==> src/rtl/id_exe_stage_reg.sv <==
// ID->EXE pipeline register: bubbles on hazard or branch flush, holds on freeze, replays a frozen flush.
// Define ID_EXE_PERF_EN to add saturating bubble/flush performance counters.
module id_exe_stage_reg #(
  parameter int DATA_W = 32
`ifdef ID_EXE_PERF_EN
  , parameter int PERF_W = 16
`endif
) (
  input  logic              clk,
  input  logic              rst,
  input  logic              freeze,
  input  logic              flush,
  input  logic              hazard_detected,
  input  logic [DATA_W-1:0] id_pc,
  input  logic              id_wb_en,
  input  logic              id_mem_r_en,
  input  logic              id_mem_w_en,
  input  logic              id_b,
  input  logic              id_s,
  input  logic              id_imm,
  input  logic [3:0]        id_exe_cmd,
  input  logic [DATA_W-1:0] id_val_rn,
  input  logic [DATA_W-1:0] id_val_rm,
  input  logic [11:0]       id_shift_operand,
  input  logic [23:0]       id_signed_imm_24,
  input  logic [3:0]        id_dest,
  input  logic [3:0]        id_src1,
  input  logic [3:0]        id_src2,
  input  logic [3:0]        id_status,
  output logic [DATA_W-1:0] exe_pc,
  output logic              exe_wb_en,
  output logic              exe_mem_r_en,
  output logic              exe_mem_w_en,
  output logic              exe_b,
  output logic              exe_s,
  output logic              exe_imm,
  output logic [3:0]        exe_exe_cmd,
  output logic [DATA_W-1:0] exe_val_rn,
  output logic [DATA_W-1:0] exe_val_rm,
  output logic [11:0]       exe_shift_operand,
  output logic [23:0]       exe_signed_imm_24,
  output logic [3:0]        exe_dest,
  output logic [3:0]        exe_src1,
  output logic [3:0]        exe_src2,
  output logic [3:0]        exe_status,
`ifdef ID_EXE_PERF_EN
  output logic [PERF_W-1:0] bubble_cnt,
  output logic [PERF_W-1:0] flush_cnt,
`endif
  output logic              exe_valid
);

  localparam int BUNDLE_W = 3 * DATA_W + 62;

  logic [BUNDLE_W-1:0] id_bundle;
  logic [BUNDLE_W-1:0] exe_bundle;
  logic                flush_pend;
  logic                flush_now;
  logic                bubble;

  // All instruction fields travel as one vector so a bubble zeroes every field at once.
  assign id_bundle = {id_pc, id_wb_en, id_mem_r_en, id_mem_w_en, id_b, id_s, id_imm,
                      id_exe_cmd, id_val_rn, id_val_rm, id_shift_operand, id_signed_imm_24,
                      id_dest, id_src1, id_src2, id_status};

  assign {exe_pc, exe_wb_en, exe_mem_r_en, exe_mem_w_en, exe_b, exe_s, exe_imm,
          exe_exe_cmd, exe_val_rn, exe_val_rm, exe_shift_operand, exe_signed_imm_24,
          exe_dest, exe_src1, exe_src2, exe_status} = exe_bundle;

  assign flush_now = flush | flush_pend;
  assign bubble    = flush_now | hazard_detected;

  always_ff @(posedge clk) begin
    if (rst) begin
      exe_bundle <= '0;
      exe_valid  <= 1'b0;
    end else if (!freeze) begin
      if (bubble) begin
        exe_bundle <= '0;
        exe_valid  <= 1'b0;
      end else begin
        exe_bundle <= id_bundle;
        exe_valid  <= 1'b1;
      end
    end
  end

  // A flush seen while frozen is remembered and consumed on the first unfrozen edge.
  always_ff @(posedge clk) begin
    if (rst) begin
      flush_pend <= 1'b0;
    end else if (freeze) begin
      if (flush) flush_pend <= 1'b1;
    end else begin
      flush_pend <= 1'b0;
    end
  end

`ifdef ID_EXE_PERF_EN
  // Flush bubbles are counted separately from pure hazard bubbles; both saturate.
  always_ff @(posedge clk) begin
    if (rst) begin
      bubble_cnt <= '0;
      flush_cnt  <= '0;
    end else if (!freeze) begin
      if (flush_now) begin
        if (flush_cnt != {PERF_W{1'b1}}) flush_cnt <= flush_cnt + 1'b1;
      end else if (hazard_detected) begin
        if (bubble_cnt != {PERF_W{1'b1}}) bubble_cnt <= bubble_cnt + 1'b1;
      end
    end
  end
`endif

endmodule

==> config.mk <==
export PLATFORM = asap7
export DESIGN_NAME = id_exe_stage_reg
export DESIGN_NICKNAME = d
export VERILOG_FILES = /design/src/rtl/id_exe_stage_reg.sv
export SDC_FILE = /design/constraint.sdc
export NUM_CORES = 1
export LEC_CHECK = 0
export ABC_AREA = 1
export BUFFER_PORTS_ARGS = -buffer_cell BUFx2_ASAP7_75t_R
export CAP_MARGIN = 20
export CORE_ASPECT_RATIO = 1.4
export CORE_MARGIN = 1.2
export CORE_UTILIZATION = 45
export CORNER = BC
export DETAILED_ROUTE_END_ITERATION = 6
export HOLD_SLACK_MARGIN = 12.0
export PLACE_DENSITY_LB_ADDON = 0.12
export SYNTH_ARGS = -nofsm -noshare
export SYNTH_HDL_FRONTEND = slang
export SYNTH_SLANG_ARGS = --single-unit
export TNS_END_PERCENT = 30
==> constraint.sdc <==
# times in ps, capacitances in fF
create_clock -name clk -period 127 [get_ports clk]
set_clock_uncertainty 5 [all_clocks]
set_input_delay 12.7 -clock clk [delete_from_list [all_inputs] [get_ports clk]]
set_output_delay 12.7 -clock clk [all_outputs]
set_load 0.5 [all_outputs]
======== After elaboration in Yosys (flattened, before gate mapping) ========
Index checks and enable logic that the tools add are counted.
operators by class
  $lt $le $gt $ge ......................... 0
  $mul .................................... 0
  reduce and logical (&&, ||, !) cells .... 1
  bitwise operators ....................... 3
  equal/unequal tests ..................... 0
  shift-type cells ........................ 0
  multiplexer cells ....................... 2
  divide/modulo/power cells ............... 0
  add/subtract/negate cells ............... 0
operator list
  kind                number
  158-bit 2-to-1 mux  1
  1-bit OR            2
  2-bit OR reduction  1
  1-bit 2-to-1 mux    1
  1-bit inverter      1
storage, ports and cells
  logic and storage cells ................. 9
  register bits after elaboration ......... 160
  output and inout bits ................... 159
  memory bits (writable) .................. 0
  memories kept ........................... 0
  bits in latches ......................... 0
  ROM bits ................................ 0
  input port bits ......................... 163

======== Logic depth before layout (Yosys ltp) ========
Gate-level depths: netlist of run 1.
  depth after elaboration ................. 3
  mapped depth ............................ 6
  mapped depth without buffers ............ 4

======== Worst setup path before layout of run 1 ========
OpenSTA, ideal clock, no wires.
  kind .................................... register to register
  start point ............................. register flush_pend
  end point ............................... register exe_bundle[100]
  arrival ................................. 114.4 ps
  required time ........................... 107.0 ps
  setup slack ............................. -7.4 ps
  path buffers ............................ 2
  stages on the path, launching flop included .. 7
  library setup time ...................... 15.0 ps
  period minus slack after synthesis ...... 134.4 ps
  cell sequence ........................... DFFHQNx1 > INVx1 > NOR2x1 > NAND2x2 > BUFx6f > BUFx4f > OAI21x1
on the way
  longest elaborated chain between the ends .. 3
ends and longest elaborated chain
  element                 line  source
  start, declared         57    logic flush_pend;
  start signal, assigned  91    flush_pend <= 1'b0;
  start signal, assigned  93    if (flush) flush_pend <= 1'b1;
  start signal, assigned  95    flush_pend <= 1'b0;
  1-bit OR                70    assign flush_now = flush | flush_pend;
  1-bit OR                71    assign bubble = flush_now | hazard_detected;
  158-bit 2-to-1 mux      78    if (bubble) begin
  end signal, assigned    82    exe_bundle <= id_bundle;
  end, declared           56    logic [BUNDLE_W-1:0] exe_bundle;
No other way between the ends.
A chain may end at the register's enable or synchronous reset.

======== Worst setup path after layout of run 1 ========
  start point ............................. register exe_bundle[7]
  end point ............................... output exe_src2[3]
RTL lines
  element        line  source
  end, declared  44    output logic [3:0] exe_src2,
No word-level cell between the ends.

==> impl_metrics.csv, run 1 <==
group,metric,value,unit
status,outcome,"complete, but fails checks",
status,violations,"hold timing, setup timing",
placement,place_area,126,um^2
synth,seq_area_frac_synth,47.9,%
critical_path,worstPathRequired,109,ps
sta,holdWs,-8.66,ps
clock_tree,htree_levels,4,
sta,setup_ws,-23.4,ps
synth,syn_area,97.3,um^2
critical_path,worst-setup-path-type,"flip-flop to output pin",
synth,yosysTopAreaCellShare,47.9,%
pwr,p_leak,132,nW
critical_path,cp_max_fo,2,
clock_tree,clock-sinks,160,
pwr,ir_drop,0.0141,V
sta,period_share,118,%
critical_path,crit_start,"exe_bundle[7]",
placement,dp_hpwl,1840,um
clock_tree,cts_inserted_buffers,17,
route,drt-total-wl,4420,um
cells_and_area,fin_util,91.8,%
sta,finalSetupViolCount,317,
grt,grtUsageTotal,11.7,%
route,wl_m3,2360,um
critical_path,critical-path-slowest-cell,"DFFHQNx1",
synth,ys_types,13,
cells_and_area,antennaDiodeCount,0,
synth,synth_top_cell_by_area,"DFFHQNx1",
critical_path,end_kind,"output pin",
route,drt-pass1-iter-count,4,
synth,synth_fa_ha_area_share,0,%
cells_and_area,fin_nets,2114,
grt,grt_overflow,0,
sta,final_hold_viol_count,87,
critical_path,r2r_slack,-23,ps
floorplan,die_y,19.8,um
job,maxCapViolations,0,
clock_tree,clk_pin_slew,13,ps
grt,grt_max_degree,17,
synth,avgSynthCellArea,0.116,um^2
clock_tree,cts_tree,"built",
floorplan,start_util,46.3,%
route,via_count,12100,
synth,synth-simple-area-share,14.9,%
synth,ys_ff_latch,160,
route,wire_per_inst,2.12,um
grt,grt_pass1_wl,4390,um
route,wl_m2,1210,um
cells_and_area,area_delta_synth_final,98.4,%
cells_and_area,final_cell_mix,"BUFx2, BUFx3, INVx1",
cells_and_area,drive_above_1_share,60.3,%
sta,worst_pin_slew,46.9,ps
critical_path,rr_worst_depth,6,
grt,grt_pass1_vias,9111,
sta,min_period,150,ps
floorplan,coreArea,210,um^2
clock_tree,root_buffer,"BUFx4",
clock_tree,cts_buffer_depth,2,
placement,gp_congestion,0.546,
synth,synth_compound_area_share,19.0,%
sta,relSlewSlack,85.3,%
route,drc_errors,0,
critical_path,r2r_end,"exe_bundle[43]",
floorplan,die_w,14.8,um
sta,rsz0062_at_grt,"true",
route,drt_iter0_drc,153,
sta,max_freq,6650,MHz
floorplan,io_pins,322,
critical_path,slowest_delay,39,ps
critical_path,crit_chain,"INVx1 > BUFx3",
placement,io_buffers,321,
critical_path,cp.arrival,133,ps
synth,synthCells,836,
synth,synth-xor-area-share,0,%
cells_and_area,fin_area,193,um^2
floorplan,num_rows,63,
cells_and_area,final_common_cell,"BUFx2",
synth,synth_nets,999,
route,wl_m4,494,um
critical_path,crit_path_end,"exe_src2[3]",
critical_path,crit_path_start_kind,"flip-flop",
synth,synth_area_leaders,"DFFHQNx1, OAI21x1, NAND2x1",
floorplan,dieArea,294,um^2
pwr,power-per-cell-area,25600,nW/um^2
route,viasPerCell,5.78,
route,detail-route-antenna-nets,0,
synth,synth_warnings,1,
sta,slew_viol_final,0,
clock_tree,clkLatencyLatePin,61,ps
min_path,hold_class,"input port to flip-flop",
critical_path,r2r-start,"flush_pend",
synth,synth_comb_area_leader,"compound AO/OA/AOI/OAI gates",
## per-stage QoR
step	power, W	setup WS [ps]	TNS [ps]	cells
floorplan	0.00227	-5.95	-639	836
finish	0.00494	-23.4	-4772	2089
global route	0.00501	-26.6	-5901	2089
detailed placement	0.00247	-12.7	-1426	1291
global placement	0.00247	-11.8	-1258	1291
CTS	0.00461	-19.3	-3638	1671
## per-layer routing
metal	GRT usage, %	share of wire [%]	vias up
M5	5.35	7.6	4
M7	0	0.27	-
M3	25.1	53	1081
M2	21.7	27	6137
M6	0	0.023	4
M4	4.88	11	289
M1	-	-	4555
## synthesized netlist by cell type
| cell | instances |
|---|---|
| OAI21x1 | 158 |
| BUFx4f | 21 |
| DFFHQNx1 | 160 |
| NOR3x1 | 1 |
| NOR2x2 | 1 |
| INVx2 | 1 |
| BUFx6f | 3 |
| OA21x2 | 1 |
| NOR2x1 | 1 |
| NAND2x2 | 1 |
| INVx1 | 318 |
| BUFx2 | 10 |
| NAND2x1 | 160 |
## worst min path at each step
stage | start | cells after the start | to | slack [ps]
2_1_floorplan | id_pc[16] | 2 | exe_bundle[142] | 9
3_3_place_gp | id_val_rm[11] | 3 | exe_bundle[63] | 21
3_5_place_dp | id_val_rm[4] | 3 | exe_bundle[56] | 21
4_1_cts | id_pc[13] | 3 | exe_bundle[139] | -46
5_1_grt | id_pc[13] | 6 | exe_bundle[139] | -10
6_report | id_val_rm[24] | 6 | exe_bundle[76] | -9
## sequential cells by signal, indices dropped and copies added, names as in the netlist
register / count
exe_bundle: 158
flush_pend: 1
exe_valid: 1
## timing repair
action	in CTS	in global routing
hold buffers	279	349
setup endpoints to repair	311	313
resized for setup	165	18
pin swaps	0	1
setup buffers	70	69
endpoints found under the hold margin	160	160
## kinds of logic (layout without fill, tap and decap cells)
kind of cell | after synthesis | count (layout)
buf+inv | 353 | 1480
simple gates | 164 | 164
compound gates | 159 | 159
flops | 160 | 160
## critical path, delay by kind of cell (launching register included)
family | cells | cell delay (ps)
buffers and inverters | 2 | 30
flip-flops | 1 | 39
## report_power, final
part | leakage [nW] | total (W) | switching, W | internal, W
combinational | 99.8 | 0.000990 | 0.000397 | 0.000593
clock | 5.38 | 0.00197 | 0.000777 | 0.00119
sequential | 26.3 | 0.00198 | 0.0000176 | 0.00196
total | 132 | 0.00494 | 0.00119 | 0.00375
## layout make-up
| class | instances | area, um^2 |
|---|---|---|
| clock buffers | 26 | 5.32 |
| clock inverters | 5 | 0.423 |
| fillers | 542 | 17.2 |
| inverters | 319 | 14.2 |
| multi-input cells | 323 | 33.1 |
| flip-flops and latches | 160 | 46.7 |
| well taps | 126 | 3.67 |
| repair buffers | 1130 | 89.7 |
No activity file was read; power rests on OpenSTA's default activity.
==> run 2: changes to the inputs <==
--- a/config.mk
+++ b/config.mk
@@ -10,8 +10,9 @@
 export CAP_MARGIN = 20
 export CORE_ASPECT_RATIO = 1.4
 export CORE_MARGIN = 1.2
-export CORE_UTILIZATION = 45
+export CORE_UTILIZATION = 46
 export CORNER = BC
+export CTS_BUF_LIST = BUFx8_ASAP7_75t_R
 export DETAILED_ROUTE_END_ITERATION = 6
 export HOLD_SLACK_MARGIN = 12.0
 export PLACE_DENSITY_LB_ADDON = 0.12
==> run 2 against run 1 <==
The flow finishes with violations (setup timing); non-clock buffer count is 180 lower; sequential share of layout area is 2.1 points higher; total power is 12% lower; flip-flop and latch count stayed put; routed wire length is 17% lower; hold slack better by 13 ps; critical path depth is 4 higher; die area is 1.9% lower; register-to-register slack better by 2 ps; clock power is 26% lower; final cell count is 8.6% lower; combinational power is 9.6% lower.
==> impl_metrics.csv, run 2 (synthesized netlist as in run 1, its figures left out) <==
group,metric,value,unit
route,drt-total-wl,3670,um
cells_and_area,fin_nets,1934,
route,viasPerCell,5.61,
clock_tree,clock-sinks,160,
cells_and_area,fin_area,178,um^2
pwr,power-per-cell-area,24300,nW/um^2
sta,slew_viol_final,0,
job,maxCapViolations,0,
clock_tree,cts_tree,"built",
critical_path,cp.arrival,180,ps
cells_and_area,final_common_cell,"BUFx2",
critical_path,worst-setup-path-type,"flip-flop to flip-flop",
critical_path,r2r-start,"flush_pend",
placement,dp_hpwl,1780,um
clock_tree,clk_pin_slew,14,ps
sta,final_hold_viol_count,0,
cells_and_area,multi_input_area,33.1,um^2
sta,finalSetupViolCount,279,
route,drt_iter0_drc,97,
min_path,worstHoldEndpoint,"exe_bundle[50]",
route,via_count,10700,
placement,placedCellCount,1280,
grt,grt_overflow,0,
sta,period_share,116,%
grt,grtUsageTotal,10.9,%
pwr,p_total,0.00432,W
critical_path,cp_max_fo,11,
clock_tree,clkLatencyLatePin,49,ps
grt,grt_pass1_vias,8489,
route,wire_per_inst,1.92,um
cells_and_area,largestRegisters,"exe_bundle x158, exe_valid x1, flush_pend x1",
critical_path,end_kind,"flip-flop",
min_path,hold_class,"input port to flip-flop",
critical_path,r2r_end,"exe_bundle[16]",
status,violations,"setup timing",
sta,max_freq,6780,MHz
critical_path,rr_worst_depth,6,
cells_and_area,antennaDiodeCount,0,
placement,place_area,124,um^2
placement,io_buffers,321,
clock_tree,cts_buffer_depth,2,
sta,worst_pin_slew,33.7,ps
sta,min_period,148,ps
route,drc_errors,0,
cells_and_area,ff_latch_area,46.7,um^2
sta,relSlewSlack,89.5,%
status,outcome,"complete, but fails checks",
route,drt-pass1-iter-count,4,
floorplan,coreArea,208,um^2
floorplan,die_w,14.7,um
cells_and_area,num-fill-cells,640,
clock_tree,root_buffer,"BUFx8",
min_path,holdPathStages,6,
cells_and_area,final_cell_mix,"BUFx2, INVx1, BUFx3",
sta,holdWs,4.19,ps
clock_tree,htree_levels,4,
clock_tree,cts_inserted_buffers,17,
floorplan,io_pins,322,
critical_path,r2r_slack,-21,ps
sta,rsz0062_at_grt,"true",
critical_path,worstPathRequired,159,ps
critical_path,crit_path_start_kind,"flip-flop",
floorplan,dieArea,288,um^2
cells_and_area,stdcell_count,1909,
min_path,min_from,"id_shift_operand[10]",
cells_and_area,drive_above_1_share,56.1,%
placement,place_ws,-17.4,ps
grt,grt_pass1_wl,4010,um
cells_and_area,largest-register,"exe_bundle",
floorplan,start_util,46.9,%
pwr,ir_drop,0.0119,V
sta,setup_ws,-20.6,ps
route,detail-route-antenna-nets,0,
cells_and_area,area_delta_synth_final,82.8,%
grt,grt_max_degree,24,
pwr,p_leak,118,nW
floorplan,die_y,19.6,um
floorplan,num_rows,63,
cells_and_area,largest_reg_flops,158,
placement,gp_congestion,0.552,
run 2: cell count changes in the layout (fill, tap and decap cells not counted), moves of 3 or more:
cell     previous run  this run
BUFx24              3         0
BUFx2             794       745
BUFx12f             4        15
BUFx8               0        19
BUFx6f             29        20
BUFx3             307       169
BUFx10             16         0
INVx4               0         5
INVx2              19        22
run 2: stage by stage:
stage | setup TNS [ps] | util (%)
3_5_place_dp | -2199 | 60.0
3_3_place_gp | -1995 | 60.0
4_1_cts | -1283 | 72.8
6_report | -2379 | 85.7
2_1_floorplan | -639 | -
5_1_grt | -3812 | 85.7
run 2: power breakdown:
part	switching (W)	internal, W
Combinational	0.000362	0.000533
Clock	0.000735	0.000715
Sequential	0.0000160	0.00196
run 2: worst max-delay path by stage:
stage | startpoint | endpoint | slack [ps]
final | flush_pend | exe_bundle[16] | -21
after global routing | flush_pend | exe_bundle[32] | -25
after CTS | flush_pend | exe_bundle[50] | -11
after detailed placement | flush_pend | exe_bundle[48] | -17
after global placement | flush_pend | exe_bundle[39] | -16
after floorplan | flush_pend | exe_bundle[100] | -6
run 2: final cells by class:
class	instances	share of cell area [%]
timing repair buffer	950	42.8
sequential	160	26.2
multi-input combinational	323	18.6
inverter	319	8.00
tap	126	2.07
clock buffer	19	1.87
clock inverter	12	0.475
run 2: layer usage:
| layer | vias up | wire length, um | GRT usage, % |
|---|---|---|---|
| M1 | 4195 | - | - |
| M2 | 5464 | 1030 | 19.4 |
| M3 | 822 | 1950 | 22.3 |
| M4 | 229 | 438 | 6.03 |
| M5 | 0 | 249 | 5.92 |
| M6 | 0 | 0 | 0 |
| M7 | - | 0 | 0 |
run 2: critical path: stages, from the launching register on:
cell	delay (ps)
DFFHQNx1	36
INVx1	10
NOR2x1	13
NAND2x2	14
BUFx6f	20
BUFx6f	20
OAI21x1	14
run 2: what timing repair did:
item                                    4_1_cts  5_1_grt
hold buffers                                264      319
endpoints found under the setup margin      318      318
pin swaps                                     1        4
cloned                                        1       11
setup buffers                                 2        1
endpoints found under the hold margin       159      159
resized for setup                           168       63
==> run 3: changes to the inputs <==
--- a/config.mk
+++ b/config.mk
@@ -5,15 +5,16 @@
 export SDC_FILE = /design/constraint.sdc
 export NUM_CORES = 1
 export LEC_CHECK = 0
-export ABC_AREA = 1
+export ABC_AREA = 0
 export BUFFER_PORTS_ARGS = -buffer_cell BUFx2_ASAP7_75t_R
 export CAP_MARGIN = 20
 export CORE_ASPECT_RATIO = 1.4
-export CORE_MARGIN = 1.2
-export CORE_UTILIZATION = 46
+export CORE_MARGIN = 2.5
+export CORE_UTILIZATION = 43
 export CORNER = BC
 export CTS_BUF_LIST = BUFx8_ASAP7_75t_R
 export DETAILED_ROUTE_END_ITERATION = 6
+export GPL_TIMING_DRIVEN = 0
 export HOLD_SLACK_MARGIN = 12.0
 export PLACE_DENSITY_LB_ADDON = 0.12
 export SYNTH_ARGS = -nofsm -noshare
==> run 3 against run 2 <==
The flow finishes with violations (hold timing, setup timing); combinational power decreased by 22%; final area decreased by 18%; hold slack got worse by 9.2 ps; synthesized cell count decreased by 36%; routed wire length decreased by 3.0%; synthesized area decreased by 20%; largest cell class unchanged; largest power group unchanged.
==> impl_metrics.csv, run 3 <==
group,metric,value,unit
status,outcome,"complete, but fails checks",
status,violations,"hold timing, setup timing",
critical_path,crit_top_cell,"BUFx6f",
job,maxCapViolations,0,
floorplan,io_pins,322,
cells_and_area,largest-register,"exe_bundle",
clock_tree,cts_buffer_depth,2,
floorplan,start_util,43.9,%
clock_tree,clkLatencyLatePin,47,ps
cells_and_area,final_common_cell,"BUFx2",
clock_tree,clock-sinks,160,
pwr,power-per-cell-area,27900,nW/um^2
grt,grtUsageTotal,9.83,%
min_path,hold_class,"input port to flip-flop",
grt,grt_max_degree,17,
sta,max_freq,6390,MHz
pwr,p_total,0.00409,W
sta,period_share,123,%
cells_and_area,final_cell_mix,"BUFx2, INVx1, DFFHQNx1, BUFx3, AO32x1",
critical_path,r2r-start,"flush_pend",
placement,io_buffers,320,
clock_tree,htree_levels,4,
critical_path,crit_path_start_kind,"flip-flop",
synth,seq_area_frac_synth,60.2,%
sta,slew_viol_final,0,
critical_path,worstPathRequired,160,ps
synth,synth_common_cells,"INVx1, DFFHQNx1, AO32x1",
cells_and_area,fin_nets,1506,
route,wl_m2,935,um
critical_path,end_kind,"flip-flop",
grt,grt_overflow,0,
synth,synthMostInstantiatedCell,"INVx1",
sta,min_period,157,ps
synth,avgSynthCellArea,0.144,um^2
floorplan,dieArea,341,um^2
sta,rsz0062_at_grt,"true",
synth,synth_area_leaders,"DFFHQNx1, AO32x1, INVx1",
route,drc_errors,0,
floorplan,die_y,20.9,um
critical_path,critical-path-slowest-cell,"DFFHQNx1",
min_path,min_from,"id_val_rm[9]",
pwr,ir_drop,0.0254,V
cells_and_area,area_delta_synth_final,88.8,%
cells_and_area,largest_reg_flops,158,
route,detail-route-antenna-nets,0,
route,wl_m3,1780,um
pwr,p_leak,94.9,nW
clock_tree,cts_inserted_buffers,17,
route,wl_m4,590,um
critical_path,worst-setup-path-type,"flip-flop to flip-flop",
route,viasPerCell,6.39,
sta,setup_ws,-29.5,ps
synth,synth_warnings,1,
clock_tree,cts_tree,"built",
placement,gp_congestion,0.578,
synth,synth_top_cell_by_area,"DFFHQNx1",
sta,relSlewSlack,87.9,%
floorplan,num_rows,58,
route,via_count,9403,
route,drt-total-wl,3560,um
floorplan,die_w,16.3,um
synth,syn_area,77.5,um^2
synth,synthCells,537,
placement,dp_hpwl,2200,um
cells_and_area,num-fill-cells,619,
clock_tree,clk_pin_slew,14,ps
route,drt_iter0_drc,222,
route,drt-pass1-iter-count,4,
critical_path,slowest_delay,40,ps
synth,synthFlopType,"DFFHQNx1",
synth,yosysTopAreaCellShare,60.2,%
sta,worst_pin_slew,38.6,ps
synth,synth_nets,700,
route,wire_per_inst,2.42,um
synth,synth_async_sr_flop_share,0,%
sta,finalSetupViolCount,182,
placement,place_ws,-40.1,ps
sta,holdWs,-5.01,ps
cells_and_area,fin_util,82.8,%
grt,grt_pass1_vias,7625,
critical_path,crit_start,"flush_pend",
critical_path,cp_max_fo,10,
synth,ys_types,12,
floorplan,coreArea,177,um^2
sta,final_hold_viol_count,95,
cells_and_area,largestRegisters,"exe_bundle x158, exe_valid x1, flush_pend x1",
critical_path,crit_chain,"AND4x2 > BUFx6f > BUFx6f > BUFx6f > AO32x1",
clock_tree,root_buffer,"BUFx8",
grt,grt_pass1_wl,4180,um
cells_and_area,drive_above_1_share,65.0,%
critical_path,cp.arrival,190,ps
cells_and_area,antennaDiodeCount,0,
synth,ys_ff_latch,160,
run 3: cells by family after synthesis:
group	share of synthesized area [%]
buffers and inverters	15.3
AOI/OAI and AO/OA	24.2
and+or+nand+nor	0.376
DFF	60.2
run 3: layout make-up:
| class | count | area (um^2) | share of cell area, % |
|---|---|---|---|
| plain buffers | 52 | 5.12 | 3.50 |
| clock buffers | 17 | 2.97 | 2.03 |
| clock inverters | 15 | 1.18 | 0.807 |
| inverters | 162 | 7.09 | 4.84 |
| multi-input cells | 163 | 19.0 | 13.0 |
| flip-flops and latches | 160 | 46.7 | 31.9 |
| well taps | 116 | 3.38 | 2.31 |
| repair buffers | 787 | 61.0 | 41.6 |
run 3: final timing paths:
kind                                         to  slack, ps  cells past startpoint
worst min register to register   exe_bundle[44]         42                      2
worst max register to register  exe_bundle[134]        -30                      5
worst min-delay path             exe_bundle[61]         -5                      4
worst max-delay path            exe_bundle[134]        -30                      5
run 3: per-layer routing:
metal  up-vias  GRT usage (%)  part of all wire [%]
M5           2           5.20                   7.3
M4         214           7.50                    17
M2        4768           16.4                    26
M7           -              0                     0
M3         921           19.4                    50
M6           0              0                     0
M1        3498              -                     -
run 3: per-stage QoR:
stage          cell area (um^2)  TNS (ps)  cells
2_1_floorplan              77.5     -1940    537
3_3_place_gp                104     -5150    973
3_5_place_dp                104     -5138    973
4_1_cts                     126     -3081   1225
5_1_grt                     146     -4301   1472
6_report                    146     -3390   1472
run 3: power by group:
part           internal, W  leakage (nW)  switching, W
clock             0.000665          3.42      0.000755
sequential         0.00196          26.3     0.0000140
combinational     0.000443          65.1      0.000251
run 3: timing repair:
action / in CTS / in global routing
endpoints found under the hold margin: 160 / 159
gates resized for setup: 58 / 148
hold buffers: 206 / 246
setup endpoints to repair: 181 / 318
setup buffers: 2 / 1
cloned: 12 / 0
pin swaps: 52 / 18
run 3: worst max-delay path: cells and delay by family, from the launching register on:
family	cells	cell delay (ps)
buf+inv	3	48
flops	1	40
compound gates	1	21
simple gates	1	30
